## src/rtl/data_sync.sv

```systemverilog
// data_sync: destination-side bus synchronizer; syncs a level enable, captures the bus once per rise, emits a pulse and a toggle ack
module data_sync #(
  parameter int NUM_STAGES = 2,
  parameter int BUS_WIDTH  = 8
) (
  input  logic                 CLK,
  input  logic                 RST,
  input  logic [BUS_WIDTH-1:0] UNSYNC_BUS,
  input  logic                 BUS_ENABLE,
  output logic [BUS_WIDTH-1:0] SYNC_BUS,
  output logic                 ENABLE_PULSE,
  output logic                 ACK_TOGGLE
);
  logic [NUM_STAGES-1:0] r_sync;
  logic                  r_hist;
  logic                  w_rise;
  assign w_rise = r_sync[NUM_STAGES-1] & ~r_hist;
  // plain flop chain on the enable only; the bus is never synchronized bitwise
  always_ff @(posedge CLK or negedge RST)
    if (!RST) r_sync <= '0;
    else      r_sync <= {r_sync[NUM_STAGES-2:0], BUS_ENABLE};
  // history of the chain output for rising-edge detection
  always_ff @(posedge CLK or negedge RST)
    if (!RST) r_hist <= 1'b0;
    else      r_hist <= r_sync[NUM_STAGES-1];
  // capture the now-stable bus once per synchronized rise and flip the ack
  always_ff @(posedge CLK or negedge RST)
    if (!RST) begin
      SYNC_BUS     <= '0;
      ENABLE_PULSE <= 1'b0;
      ACK_TOGGLE   <= 1'b0;
    end else begin
      ENABLE_PULSE <= w_rise;
      if (w_rise) begin
        SYNC_BUS   <= UNSYNC_BUS;
        ACK_TOGGLE <= ~ACK_TOGGLE;
      end
    end
endmodule

```

## config.mk

```make
export PLATFORM = asap7
export DESIGN_NAME = data_sync
export DESIGN_NICKNAME = d
export VERILOG_FILES = /design/src/rtl/data_sync.sv
export SDC_FILE = /design/constraint.sdc
export NUM_CORES = 1
export LEC_CHECK = 0
export BUFFER_PORTS_ARGS = -buffer_cell BUFx2_ASAP7_75t_R
export CAP_MARGIN = 0
export CELL_PAD_IN_SITES_DETAIL_PLACEMENT = 0
export CELL_PAD_IN_SITES_GLOBAL_PLACEMENT = 2
export CORE_MARGIN = 1.5
export CORE_UTILIZATION = 28
export CORNER = BC
export CTS_CLUSTER_DIAMETER = 8
export DETAILED_ROUTE_END_ITERATION = 10
export PLACE_DENSITY_LB_ADDON = 0.1
export SLEW_MARGIN = 20
export SYNTH_ARGS = -nofsm -noshare
export SYNTH_HDL_FRONTEND = slang
export SYNTH_SLANG_ARGS = --single-unit
```

## constraint.sdc

```tcl
# times in ps, capacitances in fF
create_clock -name CLK -period 110 [get_ports CLK]
set_input_delay 16.5 -clock CLK [delete_from_list [all_inputs] [get_ports CLK]]
set_output_delay 16.5 -clock CLK [all_outputs]
set_load 5 [all_outputs]
```

==> results of run 1 <==
## metal layers
layer  vias up  GRT usage, %
M6           0             0
M1         229             -
M5           0          1.91
M7           -             0
M2         302          6.41
M3          30          5.11
M4          14          2.06
## synth_stat cells
cell type | n | area [sq um]
DFFASRHQNx1 | 13 | 4.93
INVx1 | 12 | 0.525
AND3x1 | 6 | 0.525
AO21x2 | 6 | 0.612
AO21x1 | 2 | 0.175
OA21x2 | 2 | 0.204
BUFx6f | 1 | 0.146
INVx5 | 1 | 0.102
NAND2x2 | 1 | 0.146
TIEHIx1 | 1 | 0.0437
XNOR2x1 | 1 | 0.175
## registers in the layout (all words and copies together) (netlist names)
signal        count
r_sync            2
r_hist            1
ACK_TOGGLE        1
SYNC_BUS          8
ENABLE_PULSE      1
## critical path: stages, from the launching register on
cell         delay [ps]
DFFASRHQNx1          52
BUFx3                21
NAND2x2              13
XNOR2x1              18
## cell families (layout without fill, tap and decap cells)
kind of cell,count (synthesis),count (layout)
xor+xnor,1,1
buf+inv,14,53
compound gates,10,10
flops,13,13
simple gates,7,8
other cells,1,13
## area by class of cell
| cell class | instances | area (sq um) |
|---|---|---|
| multi-input combinational | 19 | 1.98 |
| tie | 13 | 0.569 |
| timing repair buffer | 36 | 3.02 |
| fill | 152 | 12.7 |
| tap | 36 | 1.05 |
| inverter | 13 | 0.642 |
| clock buffer | 4 | 0.292 |
| sequential | 13 | 4.93 |
## repair_timing
item	CTS	global route
cloned	1	0
hold buffers	7	0
pin swaps	11	1
setup endpoints to repair	19	19
endpoints found under the hold margin	16	0
resized for setup	14	0
setup buffers	6	2
## per-stage QoR
step	instances	cell area [sq um]	setup slack, ps	power [W]	TNS, ps
2_1_floorplan	58	8.11	0.297	0.000284	0
3_3_place_gp	114	10.6	-6.96	0.000326	-60.0
3_5_place_dp	114	10.6	-7.84	0.000327	-68.2
4_1_cts	132	12.3	-7.26	0.000480	-91.1
5_1_grt	134	12.5	-9.89	0.000497	-147
6_report	134	12.5	-6.33	0.000478	-85.1
## worst min path at each step
stage / to / depth (start not counted)
after floorplan: ACK_TOGGLE / 0
after global placement: r_sync[0] / 1
after detailed placement: r_sync[0] / 1
after CTS: SYNC_BUS[2] / 3
after global routing: r_sync[0] / 3
final: r_sync[0] / 3
## power groups by stage
stage | sequential (W) | clock, W | combinational (W)
after floorplan | 0.000186 | 0 | 0.0000974
after global placement | 0.000188 | 0 | 0.000139
after detailed placement | 0.000188 | 0 | 0.000139
after CTS | 0.000185 | 0.000108 | 0.000187
after global routing | 0.000186 | 0.000113 | 0.000199
final | 0.000185 | 0.000104 | 0.000189
## cells in the final DEF (no fill, tap or decap)
cell | netlist | routed
AND3x1 | 6 | 6
AO21x1 | 2 | 2
AO21x2 | 6 | 6
BUFx2 | 0 | 21
BUFx3 | 0 | 17
BUFx6f | 1 | 2
DFFASRHQNx1 | 13 | 13
INVx1 | 12 | 11
INVx2 | 0 | 1
INVx5 | 1 | 1
NAND2x2 | 1 | 2
OA21x2 | 2 | 2
TIEHIx1 | 1 | 13
XNOR2x1 | 1 | 1
==> reports/metrics.csv, run 1 <==
stage,metric,value,unit
worst_setup_path,CP arrival,134,ps
pwr,combinational power share,39.6,%
routing,Pre-antenna DRT Iters,2,
timing,Clock Skews,1.56,ps
timing,Worst slew margin,90.0,%
routing,M4 WL,16,um
worst_hold_path,Hold Path Class,primary input to asynchronous set/reset pin,
pwr,Net Sw Power,0.000157,W
pwr,P per Cell Area,38300,nW/um^2
routing,WL/cell,1.13,um
logic_synthesis,synthesized flop and latch total,13,
clock_network,CTS sink count,13,
logic_synthesis,Ys Warns,1,
pwr,clock share of power,21.7,%
die,die area,67.3,sq um
worst_setup_path,Reg-to-Reg End,ACK_TOGGLE,
routing,post-route M2 wirelength,60,um
grt,first-pass GRT wire length,259,um
routing,top routing layer used,M5,
worst_setup_path,critical path launch point type,register,
timing,post-route minimum period,116,ps
clock_network,Worst-Skew Late Latency,30,ps
routing,wire length on M3,64,um
die,Core Region,25.2,sq um
clock_network,CTS tree,built,
die,Top-Level Pins,21,
placement,port bufs,20,
clock_network,"CTS clk-pin slew, worst paths",16,ps
logic_synthesis,post-synthesis simple-gate area fraction,8.85,%
routing,Total Wirelength,151,um
routing,DRT antenna net count,0,
grt,pin count of the biggest net entering global routing,12,
worst_setup_path,Worst Setup EP,ACK_TOGGLE,
timing,worst slew pin tran,32.1,ps
die,Die X,8.20,um
finish,antenna cells,0,
grt,remaining global-route overflow,0,
logic_synthesis,largest family of logic cells by synthesized area,compound AO/OA/AOI/OAI gates,
logic_synthesis,xor/xnor share of the synthesized area,2.31,%
clock_network,H-tree Lvls,1,
die,Die Ht,8.20,um
clock_network,CTS max path bufs,2,
status,status,"complete, but fails checks",
worst_setup_path,Critical path origin,r_hist,
timing,Final WS setup,-6.33,ps
routing,DRT iter0 DRCs,13,
finish,share of layout cells above drive strength 1,53.1,%
pwr,Int Power,0.000321,W
logic_synthesis,synthesized cell area,7.58,sq um
worst_setup_path,Crit Reg-Reg Startpoint,r_hist,
timing,final setup vio count,19,
routing,Vias/cell,4.29,
finish,# nets final,110,
logic_synthesis,Post-Synthesis Cells,46,
finish,"Core Util, Final",49.5,%
placement,HPWL Detailed,110,um
status,failing checks,negative setup slack,
pwr,worst vdd ir,0.0149,V
worst_setup_path,critical path type,register to register,
grt,vias in the first global route,579,
logic_synthesis,compound-gate portion of the synthesized area,13.1,%
timing,worst hold margin,4.18,ps
worst_setup_path,R2R cell count,3,
logic_synthesis,post-synth cell types,11,
pwr,switching part of the total,32.8,%
timing,RSZ-0062 raised after global routing,true,
die,Initial Util,30.1,%
clock_network,Num CTS Buffers,3,
logic_synthesis,sequential fraction of the synthesis area,65.0,%
worst_setup_path,Reg2Reg Setup Slack,-6,ps
grt,GRT Total Usage,3.09,%
logic_synthesis,adder-cell area share of the yosys netlist,0,%
clock_network,CTS root buffer,BUFx2,
timing,Max Freq,8.60,GHz
placement,Routability Congestion,0.472,
die,FP Rows,18,
finish,area delta synth->final,64.6,%
worst_setup_path,Crit path required time,128,ps
routing,via count,575,
worst_setup_path,crit-path max FO,5,
pwr,Leak,5.55,nW
timing,Final Hold Viols,0,
routing,DR DRC count,0,
job,max-cap violations,0,
logic_synthesis,Mean Syn Cell Area,0.165,sq um
timing,Slew Limit Fails,0,
worst_setup_path,crit end category,register,
pwr,sequential power share,38.7,%
timing,"Period Utilization, post-route",106,%
(Power assumes the default switching activity.)
==> inputs of run 2 (changes only) <==
--- a/config.mk
+++ b/config.mk
@@ -5,12 +5,13 @@
 export SDC_FILE = /design/constraint.sdc
 export NUM_CORES = 1
 export LEC_CHECK = 0
+export ABC_AREA = 1
 export BUFFER_PORTS_ARGS = -buffer_cell BUFx2_ASAP7_75t_R
 export CAP_MARGIN = 0
 export CELL_PAD_IN_SITES_DETAIL_PLACEMENT = 0
 export CELL_PAD_IN_SITES_GLOBAL_PLACEMENT = 2
 export CORE_MARGIN = 1.5
-export CORE_UTILIZATION = 28
+export CORE_UTILIZATION = 30
 export CORNER = BC
 export CTS_CLUSTER_DIAMETER = 8
 export DETAILED_ROUTE_END_ITERATION = 10
==> run 2 against run 1 <==
The run still ends with negative setup slack unresolved. Maximum frequency is 9.2% lower. Critical path type is now register to output port. Highest routed layer unchanged. Sequential power hardly changed. Worst hold slack worse by 3.4 ps. Setup slack worse by 12 ps. Routed wire length is 21% higher. Combinational power is 31% higher. Cell area is 36% higher.
==> reports/metrics.csv, run 2 <==
stage,metric,value,unit,change
grt,GRT Total Usage,3.35,%,+0.25 points
job,max-cap violations,0,,unchanged
finish,number of flip-flops in the largest register,8,,unchanged
logic_synthesis,ranking of synthesized cells by area,"DFFASRHQNx1, NAND3x1, NAND2x2",,
routing,Pre-antenna DRT Iters,2,,unchanged
timing,worst slew pin tran,43.5,ps,+11.4 ps
grt,pin count of the biggest net entering global routing,14,,+2
clock_network,H-tree Lvls,1,,unchanged
worst_setup_path,R2R cell count,4,,+1
logic_synthesis,Most used DFF post-synth,DFFASRHQNx1,,
finish,Largest regs,"SYNC_BUS: 8 flops, r_sync: 2 flops",,
die,Initial Util,31.8,%,+1.7 points
logic_synthesis,Synth area leader,DFFASRHQNx1,,
clock_network,Num CTS Buffers,3,,unchanged
timing,Clock Skews,2.66,ps,+1.09 ps
pwr,combinational power share,41.4,%,+1.8 points
logic_synthesis,Post-synth ARST share,100,%,unchanged
clock_network,"CTS clk-pin slew, worst paths",20,ps,+3 ps
worst_hold_path,Hold Path Class,primary input to register,,
routing,Vias/cell,4.21,,-1.8%
worst_setup_path,slowest CP cell,DFFASRHQNx1,,
clock_network,Worst-Skew Late Latency,31,ps,+2 ps
pwr,switching part of the total,34.9,%,+2.1 points
die,die area,80.6,sq um,+20%
worst_setup_path,critical path launch point type,register,,
logic_synthesis,Mean Syn Cell Area,0.188,sq um,+14%
status,status,"complete, but fails checks",,
die,Die X,8.98,um,+9.4%
worst_setup_path,Reg2Reg Setup Slack,-4,ps,+3 ps
worst_setup_path,slowest cell delay on critical path,44,ps,-8 ps
routing,DR DRC count,0,,unchanged
timing,Worst slew margin,86.4,%,-3.6 points
die,Core Region,33.7,sq um,+34%
timing,final setup vio count,19,,unchanged
worst_setup_path,Crit Reg-Reg Startpoint,r_hist,,
logic_synthesis,sequential fraction of the synthesis area,46.0,%,-19 points
logic_synthesis,commonest cells in the netlist,"DFFASRHQNx1, NAND2x2, NAND3x1, OAI21x1, INVx6",,
finish,Layout fillers,182,,+20%
finish,Reg with most FFs,SYNC_BUS,,
pwr,Int Power,0.000388,W,+21%
finish,antenna cells,0,,unchanged
logic_synthesis,synthesized flop and latch total,13,,unchanged
worst_setup_path,crit end category,output port,,
worst_setup_path,Reg-to-Reg End,SYNC_BUS[0],,
timing,Final Hold Viols,0,,unchanged
die,FP Rows,21,,+3
finish,"Core Util, Final",50.3,%,+0.81 points
timing,Slew Limit Fails,0,,unchanged
timing,Final WS setup,-18.1,ps,-11.8 ps
pwr,clock share of power,27.0,%,+5.3 points
routing,via count,653,,+14%
status,failing checks,negative setup slack,,
timing,"Period Utilization, post-route",116,%,+11 points
logic_synthesis,synthesized cell area,10.7,sq um,+41%
placement,Routability Congestion,0.457,,-3.0%
worst_setup_path,crit-path max FO,2,,-3
clock_network,CTS tree,built,,
placement,HPWL Detailed,138,um,+25%
grt,first-pass GRT wire length,325,um,+25%
logic_synthesis,"count leader, synth",DFFASRHQNx1,,
routing,DRT antenna net count,0,,unchanged
worst_setup_path,Crit path required time,94,ps,-35 ps
pwr,Pwr Total,0.000596,W,+25%
finish,post-route insts no fill,155,,+16%
timing,Max Freq,7.80,GHz,-9.2%
worst_setup_path,CP arrival,112,ps,-23 ps
timing,post-route minimum period,128,ps,+11.8 ps
finish,# nets final,125,,+14%
clock_network,CTS sink count,13,,unchanged
clock_network,CTS root buffer,BUFx2,,
worst_setup_path,critical path type,register to output port,,
routing,DRT iter0 DRCs,9,,-4
logic_synthesis,post-synth top area share,46.0,%,-19 points
finish,"leading cell type in the layout, fill and taps excluded",BUFx2,,
logic_synthesis,Post-Synthesis Cells,57,,+24%
pwr,sequential power share,31.6,%,-7.1 points
placement,port bufs,20,,unchanged
pwr,Net Sw Power,0.000208,W,+32%
worst_setup_path,Critical path origin,ACK_TOGGLE,,
grt,vias in the first global route,720,,+24%
timing,worst hold margin,0.791,ps,-3.39 ps
pwr,Leak,9.06,nW,+63%
grt,remaining global-route overflow,0,,unchanged
timing,setup TNS,-162,ps,-76.7 ps
finish,"leading cell types in the layout, fill and taps excluded","BUFx2, DFFASRHQNx1, TIEHIx1, BUFx6f, BUFx3",,
worst_setup_path,Worst Setup EP,ACK_TOGGLE,,
finish,area delta synth->final,58.2,%,
timing,RSZ-0062 raised after global routing,true,,
logic_synthesis,post-synth cell types,13,,+2
die,Die Ht,8.98,um,+9.4%
routing,WL/cell,1.18,um,+4.8%
die,Top-Level Pins,21,,unchanged
finish,share of layout cells above drive strength 1,58.4,%,+5.3 points
logic_synthesis,Ys Warns,1,,unchanged
pwr,worst vdd ir,0.00913,V,-39%
pwr,P per Cell Area,35100,nW/um^2,-8.4%
clock_network,CTS max path bufs,2,,unchanged
routing,Total Wirelength,183,um,+21%
placement,DP Cell Count,133,,+17%
worst_setup_path,crit-path cells,"BUFx6f, INVx8, BUFx12f",,
## run 2: power groups by stage
stage	clock (W)	sequential, W	combinational (W)
2_1_floorplan	0	0.000198	0.000123
3_3_place_gp	0	0.000198	0.000162
3_5_place_dp	0	0.000198	0.000163
4_1_cts	0.000164	0.000188	0.000243
5_1_grt	0.000171	0.000188	0.000258
6_report	0.000161	0.000188	0.000247
## run 2: what timing repair did
action                                  CTS  global route
hold buffers                              4             0
endpoints found under the setup margin   19            19
setup buffers                            11             2
pin swaps                                18             1
endpoints found under the hold margin    14             0
resized for setup                        32             2
gates cloned                              2             0
## run 2: layer usage
layer,vias up,routed length (um),share of wire (%),global-route usage (%)
M1,271,-,-,-
M2,341,63,34,6.55
M3,26,89,49,6.30
M4,15,17,9.3,1.82
M5,0,13,7.1,1.89
M6,0,0,0,0
M7,-,0,0,0
## run 2: cells by family after synthesis
kind of cell           count (synthesis)  share of synthesized area [%]
DFF                                   13                           46.0
and+or+nand+nor                       19                           26.5
AOI/OAI and AO/OA                      9                           9.80
other                                  1                          0.408
buffers and inverters                 15                           17.3
## run 2: per-stage QoR
step / area [sq um] / setup slack [ps]
after global placement: 14.0 / -2.66
final: 17.0 / -18.1
after detailed placement: 14.0 / -3.27
after global routing: 17.0 / -22.6
after CTS: 16.8 / -19.4
after floorplan: 11.2 / 1.03
## run 2: cell type report
cell class	instances	area (sq um)	area share, %
Multi-Input combinational cell	28	3.89	23.0
Timing Repair Buffer	40	4.26	25.1
Inverter	13	1.44	8.51
Timing Repair inverter	2	0.190	1.12
Sequential cell	13	4.93	29.1
Tie cell	13	0.569	3.35
Tap cell	42	1.22	7.22
Clock buffer	4	0.452	2.67
## run 2: how the worst min path moves through the flow
stage / start / endpoint / cells after the start
floorplan: RST / ACK_TOGGLE / 0
global placement: BUS_ENABLE / r_sync[0] / 1
detailed placement: BUS_ENABLE / r_sync[0] / 1
CTS: UNSYNC_BUS[6] / SYNC_BUS[6] / 3
global route: UNSYNC_BUS[6] / SYNC_BUS[6] / 3
finish: UNSYNC_BUS[5] / SYNC_BUS[5] / 3
## run 2: worst max-delay path, delay by kind of cell (launching register included)
kind                   cells  cell delay, ps
buffers and inverters      3              35
DFF                        1              44
==> inputs of run 3 (changes only) <==
--- a/config.mk
+++ b/config.mk
@@ -10,7 +10,7 @@
 export CAP_MARGIN = 0
 export CELL_PAD_IN_SITES_DETAIL_PLACEMENT = 0
 export CELL_PAD_IN_SITES_GLOBAL_PLACEMENT = 2
-export CORE_MARGIN = 1.5
+export CORE_MARGIN = 1
 export CORE_UTILIZATION = 30
 export CORNER = BC
 export CTS_CLUSTER_DIAMETER = 8
==> run 3 against run 2 <==
The run still ends with negative setup slack unresolved. Sequential cell count unchanged. Die area decreased by 21%. Sequential share of layout area increased by 0.15 points. Sequential power about the same. Global-route usage increased by 1.0 points. Setup slack improved by 1.5 ps. Largest cell class unchanged. Largest power group unchanged. Highest routed layer unchanged.
==> reports/metrics.csv, run 3 (synthesis gave the netlist of run 2 again) <==
stage,metric,value,unit,change
status,status,"complete, but fails checks",,
status,failing checks,negative setup slack,,
routing,via count,718,,+10%
grt,remaining global-route overflow,0,,unchanged
routing,Vias/cell,4.54,,+7.9%
finish,"Core Util, Final",50.1,%,-0.26 points
pwr,combinational power share,44.5,%,+3.1 points
finish,share of layout cells above drive strength 1,60.3,%,+1.9 points
pwr,sequential power share,35.0,%,+3.4 points
worst_hold_path,worst hold start,UNSYNC_BUS[0],,
placement,DP Area,14.0,sq um,unchanged
worst_setup_path,critical path type,register to output port,,
routing,Pre-antenna DRT Iters,2,,unchanged
die,Core Region,33.7,sq um,unchanged
pwr,Leak,8.84,nW,-2.4%
timing,Slew Limit Fails,0,,unchanged
clock_network,H-tree Lvls,1,,unchanged
clock_network,Num CTS Buffers,3,,unchanged
timing,Worst slew margin,87.6,%,+1.2 points
die,Initial Util,31.8,%,unchanged
pwr,worst vdd ir,0.00682,V,-25%
routing,DRT antenna net count,0,,unchanged
worst_setup_path,crit-path max FO,2,,unchanged
grt,GRT Total Usage,4.40,%,+1.0 points
die,die area,63.6,sq um,-21%
finish,"leading cell type in the layout, fill and taps excluded",BUFx2,,
pwr,Net Sw Power,0.000205,W,-1.3%
finish,Reg with most FFs,SYNC_BUS,,
clock_network,Worst-Skew Late Latency,31,ps,about the same
clock_network,CTS max path bufs,2,,unchanged
worst_hold_path,Worst Hold End,SYNC_BUS[0],,
grt,vias in the first global route,739,,+2.6%
timing,final setup vio count,20,,+1
timing,Final Hold Viols,0,,unchanged
worst_setup_path,Crit path required time,94,ps,about the same
die,Die Ht,7.98,um,-11%
die,Top-Level Pins,21,,unchanged
job,max-cap violations,0,,unchanged
pwr,Int Power,0.000330,W,-15%
clock_network,CTS tree,built,,
worst_setup_path,CP arrival,110,ps,about the same
timing,worst slew pin tran,39.7,ps,-3.82 ps
timing,"Period Utilization, post-route",115,%,-1.4 points
placement,port bufs,20,,unchanged
finish,area delta synth->final,57.4,%,
grt,pin count of the biggest net entering global routing,13,,-1
worst_hold_path,Hold Crit Depth,3,,unchanged
worst_setup_path,Crit Reg-Reg Startpoint,r_hist,,
worst_setup_path,Reg2Reg Setup Slack,-5,ps,-2 ps
finish,number of flip-flops in the largest register,8,,unchanged
routing,DR DRC count,0,,unchanged
placement,HPWL Detailed,133,um,-3.6%
worst_setup_path,R2R cell count,4,,unchanged
timing,Clock Skews,1.46,ps,-1.19 ps
finish,design area,16.9,sq um,-0.52%
routing,Total Wirelength,190,um,+3.8%
finish,Largest regs,"SYNC_BUS: 8 flops, r_sync: 2 flops",,
worst_setup_path,Reg-to-Reg End,SYNC_BUS[0],,
worst_setup_path,critical path launch point type,register,,
routing,WL/cell,1.20,um,+1.9%
finish,"leading cell types in the layout, fill and taps excluded","BUFx2, BUFx3, DFFASRHQNx1, TIEHIx1, BUFx6f",,
routing,DRT iter0 DRCs,1,,-8
pwr,switching part of the total,38.3,%,+3.4 points
worst_setup_path,crit end category,output port,,
clock_network,CTS sink count,13,,unchanged
finish,antenna cells,0,,unchanged
grt,first-pass GRT wire length,321,um,-1.2%
die,FP Rows,21,,unchanged
placement,Routability Congestion,0.460,,+0.46%
worst_hold_path,Hold Path Class,primary input to register,,
clock_network,"CTS clk-pin slew, worst paths",18,ps,about the same
finish,Layout fillers,181,,-0.55%
placement,dpl ws,-4.38,ps,-1.11 ps
timing,post-route minimum period,127,ps,-1.49 ps
timing,RSZ-0062 raised after global routing,true,,
die,Die X,7.98,um,-11%
clock_network,CTS root buffer,BUFx2,,
finish,# nets final,128,,+2.4%
timing,Final WS setup,-16.7,ps,+1.49 ps
pwr,clock share of power,20.5,%,-6.5 points
timing,worst hold margin,2.87,ps,+2.08 ps
pwr,P per Cell Area,31800,nW/um^2,-9.6%
timing,Max Freq,7.90,GHz,+1.2%
[run 3: cell count changes in the layout (fill, tap and decap cells not counted)]
cell,previous run,this run
NOR2x2,0,1
BUFx2,17,20
BUFx3,11,14
NOR2x1,1,0
INVx2,0,1
BUFx12f,1,0
BUFx4f,1,0
BUFx12,1,0
INVx3,1,0
[run 3: metal layers]
metal	vias up	track usage [%]	wire, um	share of wire [%]
M5	0	2.23	9	4.7
M2	396	8.58	70	37
M4	14	2.12	15	7.9
M1	277	-	-	-
M6	0	0	0	0
M3	31	8.80	94	49
M7	-	0	0	0
[run 3: power by group through the flow]
stage,Clock [W],Combinational (W),Sequential (W)
floorplan,0,0.000123,0.000198
global placement,0,0.000162,0.000198
detailed placement,0,0.000163,0.000199
CTS,0.000113,0.000240,0.000187
global route,0.000119,0.000249,0.000188
finish,0.000110,0.000238,0.000187
[run 3: worst max-delay path by stage]
stage	depth (start not counted)	slack [ps]	end	from
6_report	3	-17	ACK_TOGGLE	ACK_TOGGLE
5_1_grt	3	-21	ACK_TOGGLE	ACK_TOGGLE
4_1_cts	3	-17	ACK_TOGGLE	ACK_TOGGLE
3_5_place_dp	3	-4	SYNC_BUS[7]	r_sync[1]
3_3_place_gp	3	-3	SYNC_BUS[2]	r_sync[1]
2_1_floorplan	4	1	ACK_TOGGLE	r_hist
[run 3: critical path, cell delays in order, from the launching register on]
cell and delay (ps):
DFFASRHQNx1 40, BUFx3 19, INVx8 6, BUFx6f 13
[run 3: area by class of cell]
type | instances | area (sq um) | area share, %
Inverter | 13 | 1.44 | 8.56
Tap cell | 42 | 1.22 | 7.26
Tie cell | 13 | 0.569 | 3.37
Multi-Input combinational cell | 28 | 3.95 | 23.4
Timing Repair inverter | 2 | 0.175 | 1.04
Sequential cell | 13 | 4.93 | 29.2
Clock buffer | 4 | 0.292 | 1.73
Timing Repair Buffer | 43 | 4.29 | 25.4
[run 3: timing repair]
action                                 CTS  global route
pin swaps                               18             0
cloned                                   2             0
endpoints found under the hold margin   14             0
setup buffers                           13             0
hold buffers                             6             0
setup endpoints to repair               19            20
gates resized for setup                 30             1
[run 3: metrics by stage]
stage               setup TNS, ps  cells  power [W]
global placement            -22.8    133   0.000360
detailed placement          -36.6    133   0.000361
global route                 -256    158   0.000556
finish                       -181    158   0.000536
floorplan                       0     69   0.000320
CTS                          -184    158   0.000541
